==> config.mk <==
export PLATFORM = asap7
export DESIGN_NAME = hazard_ctrl
export DESIGN_NICKNAME = d
export VERILOG_FILES = /design/src/rtl/hazard_ctrl.sv
export SDC_FILE = /design/constraint.sdc
export NUM_CORES = 1
export LEC_CHECK = 0
export ABC_AREA = 1
export BUFFER_PORTS_ARGS = -buffer_cell BUFx2_ASAP7_75t_R
export CORE_MARGIN = 1
export CORE_UTILIZATION = 40
export CORNER = TC
export CTS_BUF_LIST = BUFx16f_ASAP7_75t_R
export CTS_CLUSTER_SIZE = 25
export DETAILED_ROUTE_END_ITERATION = 6
export SLEW_MARGIN = 30
export SYNTH_ARGS = -nofsm -noshare
export SYNTH_HDL_FRONTEND = slang
export SYNTH_SLANG_ARGS = --single-unit
==> constraint.sdc <==
# times in ps, capacitances in fF
create_clock -name clk_i -period 610 [get_ports clk_i]
set_clock_uncertainty 15 [all_clocks]
set_input_delay 30.5 -clock clk_i [delete_from_list [all_inputs] [get_ports clk_i]]
set_output_delay 30.5 -clock clk_i [all_outputs]
set_load 0.5 [all_outputs]
==> src/rtl/hazard_ctrl.sv <==
`default_nettype none
// ============================================================================
// Module      : hazard_ctrl
// Description : Pipeline hazard / stall sequencer for the 5-stage CPU.
// Revision    : 1.0 - initial release
// ============================================================================
module hazard_ctrl #(
    parameter int MEM_LAT = 3,
    parameter int CNT_W   = 4
) (
    input  logic        clk_i,
    input  logic        rst_i,
    input  logic        IDEX_MemRead_i,
    input  logic [4:0]  IDEX_RegRt_i,
    input  logic [4:0]  IFID_RegRs_i,
    input  logic [4:0]  IFID_RegRt_i,
    input  logic        IFID_UsesRt_i,
    input  logic        branch_taken_i,
    input  logic        dmem_req_i,
    output logic        pc_write_o,
    output logic        ifid_write_o,
    output logic        ifid_flush_o,
    output logic        bubble_o,
    output logic        hold_o,
    output logic [15:0] stall_cnt_o
);

    localparam logic [0:0]       ST_RUN      = 1'b0;
    localparam logic [0:0]       ST_MEM_WAIT = 1'b1;
    localparam int               START_INT   = (MEM_LAT > 1) ? (MEM_LAT - 2) : 0;
    localparam logic [CNT_W-1:0] CNT_START   = CNT_W'(START_INT);
    localparam logic [CNT_W-1:0] CNT_ONE     = CNT_W'(1);
    localparam logic             MEM_MULTI   = (MEM_LAT > 1) ? 1'b1 : 1'b0;

    logic [0:0]       state_q, state_d;
    logic [CNT_W-1:0] cnt_q, cnt_d;
    logic [15:0]      stall_cnt_q, stall_cnt_d;

    logic load_use;
    logic mem_start;

    assign load_use = IDEX_MemRead_i && (IDEX_RegRt_i != 5'd0) &&
                      ((IDEX_RegRt_i == IFID_RegRs_i) ||
                       (IFID_UsesRt_i && (IDEX_RegRt_i == IFID_RegRt_i)));

    // MEM_WAIT cannot retrigger, so a request still high during release is ignored
    assign mem_start = (state_q == ST_RUN) && dmem_req_i && MEM_MULTI;

    // State register
    always_ff @(posedge clk_i) begin
        if (rst_i) begin
            state_q     <= ST_RUN;
            cnt_q       <= '0;
            stall_cnt_q <= '0;
        end else begin
            state_q     <= state_d;
            cnt_q       <= cnt_d;
            stall_cnt_q <= stall_cnt_d;
        end
    end

    // Next-state logic
    always_comb begin
        state_d     = state_q;
        cnt_d       = cnt_q;
        stall_cnt_d = stall_cnt_q;
        case (state_q)
            ST_RUN: begin
                if (mem_start) begin
                    state_d = ST_MEM_WAIT;
                    cnt_d   = CNT_START;
                end
            end
            ST_MEM_WAIT: begin
                if (cnt_q != '0) begin
                    cnt_d = cnt_q - CNT_ONE;
                end else begin
                    state_d = ST_RUN;
                end
            end
            default: begin
                state_d = ST_RUN;
                cnt_d   = '0;
            end
        endcase
        if ((hold_o || bubble_o) && (stall_cnt_q != 16'hFFFF)) begin
            stall_cnt_d = stall_cnt_q + 16'd1;
        end
    end

    // Output logic: hold beats load-use, load-use beats branch
    always_comb begin
        pc_write_o   = 1'b1;
        ifid_write_o = 1'b1;
        ifid_flush_o = 1'b0;
        bubble_o     = 1'b0;
        hold_o       = 1'b0;
        if (!rst_i) begin
            hold_o = mem_start || ((state_q == ST_MEM_WAIT) && (cnt_q != '0));
            if (hold_o) begin
                pc_write_o   = 1'b0;
                ifid_write_o = 1'b0;
            end else if (load_use) begin
                bubble_o     = 1'b1;
                pc_write_o   = 1'b0;
                ifid_write_o = 1'b0;
            end else begin
                ifid_flush_o = branch_taken_i;
            end
        end
    end

    assign stall_cnt_o = stall_cnt_q;

endmodule
`default_nettype wire

=== Yosys cells after proc, flatten, opt, wreduce, memory -nomap -nowiden ===
Index checks and enable logic that the tools add are counted.

* $add $sub $neg: 2
* Shifts and indexed selects: 0
* Divide/modulo/power cells: 0
* Multipliers: 0
* Order comparisons: 0
* Reduce and logical (&&, ||, !) cells: 12
* Mux-type cells: 16
* Bitwise logic cells: 1
* Equal/unequal tests: 5

{| class="wikitable"
|+ Operator list
! cell !! number
|-
| 16-bit by 1-bit adder with 16-bit output (second input constant) || 1
|-
| 16-bit != test (second input constant) || 1
|-
| 1-bit two-way mux || 12
|-
| 5-bit == test || 2
|-
| 4-bit two-way mux || 2
|-
| 4-bit one-hot mux with 2 select lines || 1
|-
| 1-bit logical AND || 6
|-
| 5-bit nonzero test || 1
|-
| 4-bit nonzero test || 1
|-
| 4-bit by 1-bit subtractor with 4-bit output (second input constant) || 1
|-
| 1-bit logical OR || 3
|-
| 2-bit by 1-bit != test with 1-bit output (second input constant) || 1
|-
| 2-bit != test (second input constant) || 1
|-
| 1-bit one-hot mux with 2 select lines || 1
|-
| 2-bit AND reduction || 1
|-
| 1-bit inverter || 1
|}

* Latch bits: 0
* Memory bits (writable): 0
* Bits of input ports: 21
* Bits in read-only memories: 0
* Register bits after elaboration: 21
* Memories: 0

=== Longest topological paths before layout ===
Gate-level depths: netlist of run 1.

* Depth after elaboration: 9
* Depth in mapped cells: 11

=== Least setup slack after synthesis of run 1 ===
No wires, ideal clock.

* Kind: register to register
* Start point: register stall_cnt_q[0] (netlist: stall_cnt_o[0])
* End point: register stall_cnt_q[10] (netlist: stall_cnt_o[10])
* Data required time: 573.5 ps
* Arrival: 297.9 ps
* Cell stages (with the launch flop): 10
* Period minus slack after synthesis: 334.4 ps
* Slack: 275.6 ps
* Cell sequence: DFFHQNx1 > NOR2x1 > NAND3x2 > NOR3x2 > NAND3x2 > NOR3x1 > NOR2x2 > BUFx12f > NAND2x2 > AOI21x1

* Word-level cells in the longest chain between the ends: 2
* Elaborated cells on any way between the ends: 3

{| class="wikitable"
|+ RTL lines
! element !! line !! RTL
|-
| start: declaration || 37 || <nowiki>logic [15:0] stall_cnt_q, stall_cnt_d;</nowiki>
|-
| start signal: assignment || 58 || <nowiki>stall_cnt_q <= stall_cnt_d;</nowiki>
|-
| parallel branches: the longest is 2 deep, another holds 16-bit by 1-bit adder with 16-bit output || - ||
|}

Several ways; the timed one is not identified.
A chain may end at the register's enable or synchronous reset.

=== Worst setup path after layout of run 1 ===
* Start point: register stall_cnt_q[0] (netlist: stall_cnt_o[0])
* End point: register stall_cnt_q[14] (netlist: stall_cnt_o[14])

The elaborated chain is that of the path after synthesis.

==> impl_metrics.py, run 1 <==
metrics = {
    "routing": {
        "ant_nets": 0,
        "routed_wl_um": 379,
        "drc": 0,
        "dr.pass1.iters": 2,
        "vias": 1548,
        "drtIter0Drc": 21,
        "via_per_inst": 5.36,
        "wl_per_cell_um": 1.31,
    },
    "setup_path": {
        "crit_type": "reg -> reg",
        "endpoint": "stall_cnt_o[14]",
        "critPathArrivalTime_ps": 431,
        "crit_start": "stall_cnt_o[0]",
        "r2r_start": "stall_cnt_o[0]",
        "critPathCaptureType": "flop",
        "r2r_slack_ps": 184,
        "critPathMaxFanout": 14,
        "rr_worst_depth": 9,
        "reg2reg_to": "stall_cnt_o[14]",
        "crit_required_ps": 615,
        "worstSetupStartpointType": "flop",
    },
    "synth": {
        "yosysMostFrequentCell": "INVx1",
        "netlist_area_um2": 24.3,
        "synth_area_leader_cell": "DFFHQNx1",
        "ys_warn_count": 1,
        "netlist.area_leader.share": 0.252,
        "synthTopCellsByCount": "INVx1, DFFHQNx1, NAND2x1",
        "synth_area_leaders": "DFFHQNx1, XOR2x2, AOI21x1",
        "synth_xor_area_frac": 0.132,
        "syn_avg_cell_area_um2": 0.127,
        "postSynthCellCount": 192,
        "ys_async_sr_fraction": 0,
        "ys_seq_area_frac": 0.252,
        "synth_compound_area_frac": 0.192,
        "synth-simple-area-share": 0.330,
        "syn_nets": 213,
        "yosysUniqueCellTypes": 29,
        "synthFlopType": "DFFHQNx1",
        "synth_adder_area_share": 0,
        "ys_seq_elements": 21,
        "synth_comb_area_leader": "simple AND/OR/NAND/NOR gates",
    },
    "floorplanning": {
        "initial_core_util": 0.416,
        "ios": 42,
        "fp.dieArea_um2": 95.9,
        "coreArea_um2": 58.4,
        "num_rows": 28,
        "die_w_um": 9.79,
        "die_height_um": 9.79,
    },
    "place": {
        "gp_congestion": 0.506,
        "dp.cells": 285,
        "portBuffers": 41,
        "hpwlAfterDp_um": 315,
    },
    "cts": {
        "cts_num_sinks": 21,
        "cts_setup_buffers": 0,
        "ctsRootBufferMaster": "BUFx16f",
        "cts-hold-fix-buffers": 0,
        "cts_tree": "done",
        "cts_buffers": 3,
        "cts-resized-gates": 0,
        "clkLatencyLatePin_ps": 37,
        "cts_max_path_buffers": 2,
        "clkTransAtPathRegs_ps": 11,
        "ctsHtreeMaxLevel": 1,
    },
    "finish": {
        "n_antenna_cell": 0,
        "regArea_um2": 6.12,
        "syn_to_final_growth_pct": 21.1,
        "multi_input_area_um2": 15.9,
        "nets": 255,
        "drive_gt1_frac": 0.395,
        "nFillCells": 311,
        "layoutNonFillerInstCount": 289,
    },
    "sta": {
        "slew_violations": 0,
        "post-route-period-util": 0.699,
        "worst_slew_pin_slew_ps": 172,
        "finalSetupViolations": 0,
        "period_needed_ps": 426,
        "rsz0062_at_grt": "no",
        "setup_tns_ps": 0,
        "report.final.hold_viol_count": 0,
        "maxSlewHeadroom": 0.462,
        "fmax_ghz": 2.35,
    },
    "run_status": {
        "status": "finished, final reports clean",
    },
    "global_route": {
        "grt_overflow": 0,
        "grt_usage": 0.0525,
        "grt_pass1_vias": 1564,
        "grt_pass1_wl_um": 658,
        "grt_max_degree": 19,
    },
    "job": {
        "maxCapViolations": 0,
    },
    "pwr": {
        "ir_worst_vdd_v": 0.00120,
        "p_leak_nw": 24.9,
        "power.density_mw_per_mm2": 3970,
    },
    "worst_hold_path": {
        "hp-class": "in -> reg",
    },
}
[metrics by stage]
stage               area, um2  setup slack (ps)  hold WS [ps]   util  total power (W)
floorplan                24.3               276          37.6      -        0.0000631
global placement         28.4               188          48.0  0.487        0.0000680
detailed placement       28.4               183          47.8  0.487        0.0000680
CTS                      29.4               179          24.8  0.504         0.000118
global route             29.4               159          25.3  0.504         0.000120
finish                   29.4               184          25.7  0.504         0.000117
[worst min path at each step]
stage,startpoint,end,cells after the start
2_1_floorplan,rst_i,stall_cnt_o[1],2
3_3_place_gp,stall_cnt_o[15],stall_cnt_o[15],1
3_5_place_dp,stall_cnt_o[15],stall_cnt_o[15],1
4_1_cts,dmem_req_i,cnt_q[3],3
5_1_grt,dmem_req_i,cnt_q[3],3
6_report,dmem_req_i,cnt_q[3],3
[layer usage]
layer  part of all wire  wire length (um)  track usage
M2                 0.40               151        0.111
M3                 0.47               177       0.0995
M4                0.082                31       0.0222
M5                0.047                18       0.0245
M6                    0                 0            0
M7                    0                 0            0
[area by class of cell]
cell class              count  share of cell area
clock buffers               3              0.0327
multi-input cells         130               0.540
inverters                  35              0.0545
clock inverters             1             0.00149
repair buffers             43               0.108
well taps                  56              0.0555
flip-flops and latches     21               0.208
[cells in the final DEF (no fill, tap or decap), drive strengths merged, types with 3 or more instances in the layout]
cell type / Yosys / final
NAND3: 6 / 6
DFFHQN: 21 / 21
AND3: 3 / 3
OAI21: 16 / 16
AOI21: 17 / 17
INV: 35 / 36
BUF: 6 / 46
AND2: 4 / 4
NOR2: 21 / 21
NAND2: 29 / 29
NOR3: 5 / 5
XOR2: 18 / 18
[state kept, by name (all words and copies together), names as in the netlist]
signal / cells
cnt_q: 4
stall_cnt_o: 16
state_q: 1
[power breakdown]
group	internal, W	switching [W]
clock	0.0000344	0.0000156
combinational	0.00000989	0.0000121
sequential	0.0000431	0.00000170
[logic make-up after synthesis]
kind of cell	Yosys count
AND/OR/NAND/NOR	70
flip-flops	21
XOR/XNOR	20
AO/OA/AOI/OAI	40
buffers and inverters	41
[worst max-delay path, cell delays in order, from the launching register on]
cell and delay [ps]:
DFFHQNx1 72, NOR2x1 35, NAND3x2 27, NOR3x2 26
NAND3x2 27, NOR3x1 74, NOR2x2 42, BUFx3 55
NAND2x1 18, AOI21x1 14
Note: power is estimated with default switching activity, not from simulation.
==> inputs of run 2 (changes only) <==
PLACE_DENSITY = 0.65   (was default)
clock period = 360 ps   (was 610 ps; I/O delays follow)
==> impl_metrics.py, run 2 (same netlist as run 1, synthesis figures left out) <==
metrics = {
    "sta": {
        "fmax_ghz": 2.95,
        "report.final.hold_viol_count": 0,
        "period_needed_ps": 339,
        "setup_tns_ps": 0,
        "finalSetupViolations": 0,
        "worst_slew_pin_slew_ps": 62.0,
        "maxSlewHeadroom": 0.806,
        "rsz0062_at_grt": "no",
        "setup_slack_ps": 20.7,
        "post-route-period-util": 0.943,
        "slew_violations": 0,
    },
    "setup_path": {
        "r2r_start": "stall_cnt_o[1]",
        "crit_type": "reg -> out",
        "critPathArrivalTime_ps": 306,
        "critPathCaptureType": "output port",
        "critPathMaxFanout": 16,
        "reg2reg_to": "stall_cnt_o[15]",
        "r2r_slack_ps": 34,
        "rr_worst_depth": 9,
        "worstSetupStartpointType": "flop",
        "crit_required_ps": 327,
    },
    "routing": {
        "dr.pass1.iters": 2,
        "routed_wl_um": 394,
        "wl_per_cell_um": 1.34,
        "drc": 0,
        "via_per_inst": 5.37,
        "route.m3.wl_um": 178,
        "drtIter0Drc": 4,
        "wl_m2_um": 163,
        "wl_m4_um": 33,
        "vias": 1578,
        "ant_nets": 0,
        "top_layer_used": "M5",
    },
    "pwr": {
        "power_frac_seq": 0.376,
        "p_leak_nw": 25.8,
        "p_clk_frac": 0.426,
        "pwr-share-comb": 0.198,
        "p_sw_frac": 0.254,
        "power_switching_w": 0.0000511,
        "power.density_mw_per_mm2": 6700,
        "internal_power_w": 0.000150,
        "ir_worst_vdd_v": 0.00229,
    },
    "floorplanning": {
        "initial_core_util": 0.416,
        "ios": 42,
        "fp.dieArea_um2": 95.9,
        "coreArea_um2": 58.4,
        "num_rows": 28,
        "die_w_um": 9.79,
        "die_height_um": 9.79,
    },
    "finish": {
        "final_common_cell": "BUFx2",
        "n_antenna_cell": 0,
        "syn_to_final_growth_pct": 23.4,
        "largest_reg_flops": 16,
        "drive_gt1_frac": 0.412,
        "nets": 260,
        "layout_common_cells": "BUFx2, INVx1, DFFHQNx1",
    },
    "place": {
        "hpwlAfterDp_um": 331,
        "place_ws_ps": 30.3,
        "portBuffers": 41,
        "gp_congestion": 0.527,
    },
    "worst_hold_path": {
        "hold_depth": 3,
        "hold_end": "state_q",
        "hp-class": "in -> reg",
        "min-delay-start": "rst_i",
    },
    "cts": {
        "ctsHtreeMaxLevel": 1,
        "cts_num_sinks": 21,
        "clkTransAtPathRegs_ps": 11,
        "cts_max_path_buffers": 2,
        "cts_setup_buffers": 0,
        "ctsRootBufferMaster": "BUFx16f",
        "clkLatencyLatePin_ps": 37,
        "cts_buffers": 3,
        "cts_tree": "done",
    },
    "global_route": {
        "grt_pass1_vias": 1625,
        "grt_max_degree": 17,
        "grt_usage": 0.0533,
        "grt_overflow": 0,
        "grt_pass1_wl_um": 672,
    },
    "job": {
        "maxCapViolations": 0,
    },
    "run_status": {
        "status": "finished, final reports clean",
    },
}
## run 2: changes by cell type in the layout (fill, tap and decap cells not counted)
| cell | change |
|---|---|
| BUFx6f | +2 |
| BUFx3 | +2 |
| INVx2 | +1 |
| INVx1 | -1 |
| BUFx2 | +1 |
## run 2: cell type report
| cell class | count | area (um2) |
|---|---|---|
| clock buffers | 3 | 0.962 |
| repair buffers | 48 | 3.70 |
| multi-input cells | 130 | 15.9 |
| clock inverters | 1 | 0.0583 |
| fillers | 332 | 28.4 |
| well taps | 56 | 1.63 |
| inverters | 35 | 1.60 |
| flip-flops and latches | 21 | 6.12 |
## run 2: worst max path at each step
stage / from / to / slack, ps / cells past startpoint
final: cnt_q[0] / ifid_write_o / 21 / 8
after global routing: cnt_q[0] / pc_write_o / 9 / 8
after CTS: cnt_q[0] / ifid_write_o / 21 / 8
after detailed placement: stall_cnt_o[1] / stall_cnt_o[8] / 30 / 9
after global placement: stall_cnt_o[1] / stall_cnt_o[5] / 35 / 9
after floorplan: stall_cnt_o[0] / stall_cnt_o[10] / 26 / 9
## run 2: power by group through the flow
stage / registers (W) / logic (W) / clock network (W)
floorplan: 0.0000772 / 0.0000297 / 0
global placement: 0.0000771 / 0.0000400 / 0
detailed placement: 0.0000771 / 0.0000401 / 0
CTS: 0.0000755 / 0.0000403 / 0.0000864
global route: 0.0000756 / 0.0000419 / 0.0000890
finish: 0.0000755 / 0.0000399 / 0.0000856
## run 2: per-stage QoR
step           std cells  power, W  utilization  cell area, um2  hold slack, ps
6_report             294  0.000201        0.513            30.0            7.00
3_3_place_gp         289  0.000117        0.495            28.9            30.3
4_1_cts              294  0.000202        0.513            30.0            5.60
3_5_place_dp         289  0.000117        0.495            28.9            30.6
2_1_floorplan        192  0.000107            -            24.3            25.1
5_1_grt              294  0.000207        0.513            30.0            8.38
## run 2: layer usage
metal,vias to the layer above,global-route usage
M1,685,-
M2,810,0.113
M3,62,0.0995
M4,21,0.0268
M5,0,0.0218
M6,0,0
M7,-,0
## run 2: critical path, stage by stage (launching register included)
cell and delay, ps:
DFFHQNx1 63, NAND2x1 28, NOR2x1 17, AO21x2 31
AND2x4 23, NOR2x2 13, AOI21x1 16, BUFx3 44
BUFx2 30
## run 2: repair_timing
item,in CTS,in global routing
hold buffers,1,0
endpoints found under the hold margin,1,0
setup endpoints to repair,0,0
resized for setup,0,0
==> inputs of run 3 (changes only) <==
ABC_CLOCK_PERIOD_IN_PS = 360   (was default)
HOLD_SLACK_MARGIN = 12.0   (was default)
==> impl_metrics.py, run 3 (same netlist as run 1, synthesis figures left out) <==
metrics = {
    "setup_path": {
        "critPathArrivalTime_ps": 305,
        "worstSetupStartpointType": "flop",
        "r2r_start": "stall_cnt_o[1]",
        "critPathCaptureType": "output port",
        "crit_type": "reg -> out",
        "crit_required_ps": 327,
        "critPathMaxFanout": 16,
        "r2r_slack_ps": 33,
        "rr_worst_depth": 9,
        "reg2reg_to": "stall_cnt_o[15]",
    },
    "sta": {
        "setup_tns_ps": 0,
        "report.final.hold_viol_count": 0,
        "slew_violations": 0,
        "post-route-period-util": 0.940,
        "fmax_ghz": 2.95,
        "maxSlewHeadroom": 0.806,
        "rsz0062_at_grt": "no",
        "finalSetupViolations": 0,
        "period_needed_ps": 338,
        "worst_slew_pin_slew_ps": 62.0,
    },
    "finish": {
        "utilization": 0.515,
        "layout_common_cells": "BUFx2, INVx1, DFFHQNx1",
        "nets": 261,
        "largest_reg_flops": 16,
        "final_design_area_no_fill_um2": 30.0,
        "syn_to_final_growth_pct": 23.7,
        "n_antenna_cell": 0,
        "drive_gt1_frac": 0.414,
        "nFillCells": 332,
        "final_common_cell": "BUFx2",
    },
    "floorplanning": {
        "ios": 42,
        "fp.dieArea_um2": 95.9,
        "coreArea_um2": 58.4,
        "num_rows": 28,
        "die_w_um": 9.79,
        "initial_core_util": 0.416,
        "die_height_um": 9.79,
    },
    "run_status": {
        "status": "finished, final reports clean",
    },
    "job": {
        "maxCapViolations": 0,
    },
    "worst_hold_path": {
        "hold_depth": 3,
        "hp-class": "in -> reg",
        "min-delay-start": "dmem_req_i",
        "hold_end": "cnt_q[3]",
    },
    "routing": {
        "routed_wl_um": 395,
        "vias": 1577,
        "wl_m2_um": 163,
        "dr.pass1.iters": 2,
        "ant_nets": 0,
        "route.m3.wl_um": 178,
        "via_per_inst": 5.35,
        "drc": 0,
        "drtIter0Drc": 4,
        "wl_per_cell_um": 1.34,
        "wl_m4_um": 35,
    },
    "place": {
        "portBuffers": 41,
        "gp_congestion": 0.527,
        "hpwlAfterDp_um": 331,
        "dpl_cell_area_um2": 28.9,
    },
    "pwr": {
        "pwr-share-comb": 0.199,
        "p_sw_frac": 0.254,
        "internal_power_w": 0.000150,
        "power_switching_w": 0.0000511,
        "ir_worst_vdd_v": 0.00229,
        "p_leak_nw": 25.9,
        "power.density_mw_per_mm2": 6690,
        "power_frac_seq": 0.375,
        "p_clk_frac": 0.426,
    },
    "cts": {
        "cts_tree": "done",
        "cts_max_path_buffers": 2,
        "ctsRootBufferMaster": "BUFx16f",
        "cts_num_sinks": 21,
        "clkLatencyLatePin_ps": 37,
        "ctsHtreeMaxLevel": 1,
        "clkTransAtPathRegs_ps": 11,
        "cts_buffers": 3,
    },
    "global_route": {
        "grt_max_degree": 17,
        "grt_pass1_wl_um": 676,
        "grt_pass1_vias": 1627,
        "grt_overflow": 0,
        "grt_usage": 0.0536,
    },
}
[run 3: critical path, stage by stage, from the launching register on]
cell	delay, ps
DFFHQNx1	63
NAND2x1	28
NOR2x1	17
AO21x2	31
AND2x4	23
NOR2x2	13
AOI21x1	16
BUFx3	43
BUFx2	30
[run 3: metrics by stage]
step / worst slack, ps / power [W] / hold WS [ps] / instances
6_report: 21.6 / 0.000201 / 13.8 / 295
2_1_floorplan: 25.6 / 0.000107 / 25.1 / 192
4_1_cts: 20.7 / 0.000202 / 12.6 / 295
5_1_grt: 9.04 / 0.000207 / 15.2 / 295
3_3_place_gp: 35.3 / 0.000117 / 30.3 / 289
3_5_place_dp: 30.3 / 0.000117 / 30.6 / 289
[run 3: layout make-up]
class                   count  area, um2  share of cell area
clock buffers               3      0.962              0.0320
clock inverters             1     0.0583             0.00194
inverters                  35       1.60              0.0534
multi-input cells         130       15.9               0.529
flip-flops and latches     21       6.12               0.204
well taps                  56       1.63              0.0543
repair buffers             49       3.78               0.126
[run 3: repair_timing]
item                                   CTS  global route
hold buffers                             2             0
resized for setup                        0             0
setup buffers                            0             0
endpoints found under the hold margin    2             0
[run 3: worst max-delay path by stage]
stage,slack [ps],end,depth (start not counted),from
detailed placement,30,stall_cnt_o[8],9,stall_cnt_o[1]
floorplan,26,stall_cnt_o[10],9,stall_cnt_o[0]
global placement,35,stall_cnt_o[5],9,stall_cnt_o[1]
global route,9,pc_write_o,8,cnt_q[0]
CTS,21,ifid_write_o,8,cnt_q[0]
finish,22,ifid_write_o,8,cnt_q[0]
[run 3: power groups by stage]
stage	clock [W]	combinational, W	sequential, W
2_1_floorplan	0	0.0000297	0.0000772
3_3_place_gp	0	0.0000400	0.0000771
3_5_place_dp	0	0.0000401	0.0000771
4_1_cts	0.0000864	0.0000405	0.0000755
5_1_grt	0.0000890	0.0000421	0.0000756
6_report	0.0000856	0.0000400	0.0000755
[run 3: routing by layer]
layer	share of wire	track usage
M2	0.41	0.115
M3	0.45	0.0998
M4	0.089	0.0264
M5	0.046	0.0218
M6	0	0
M7	0	0
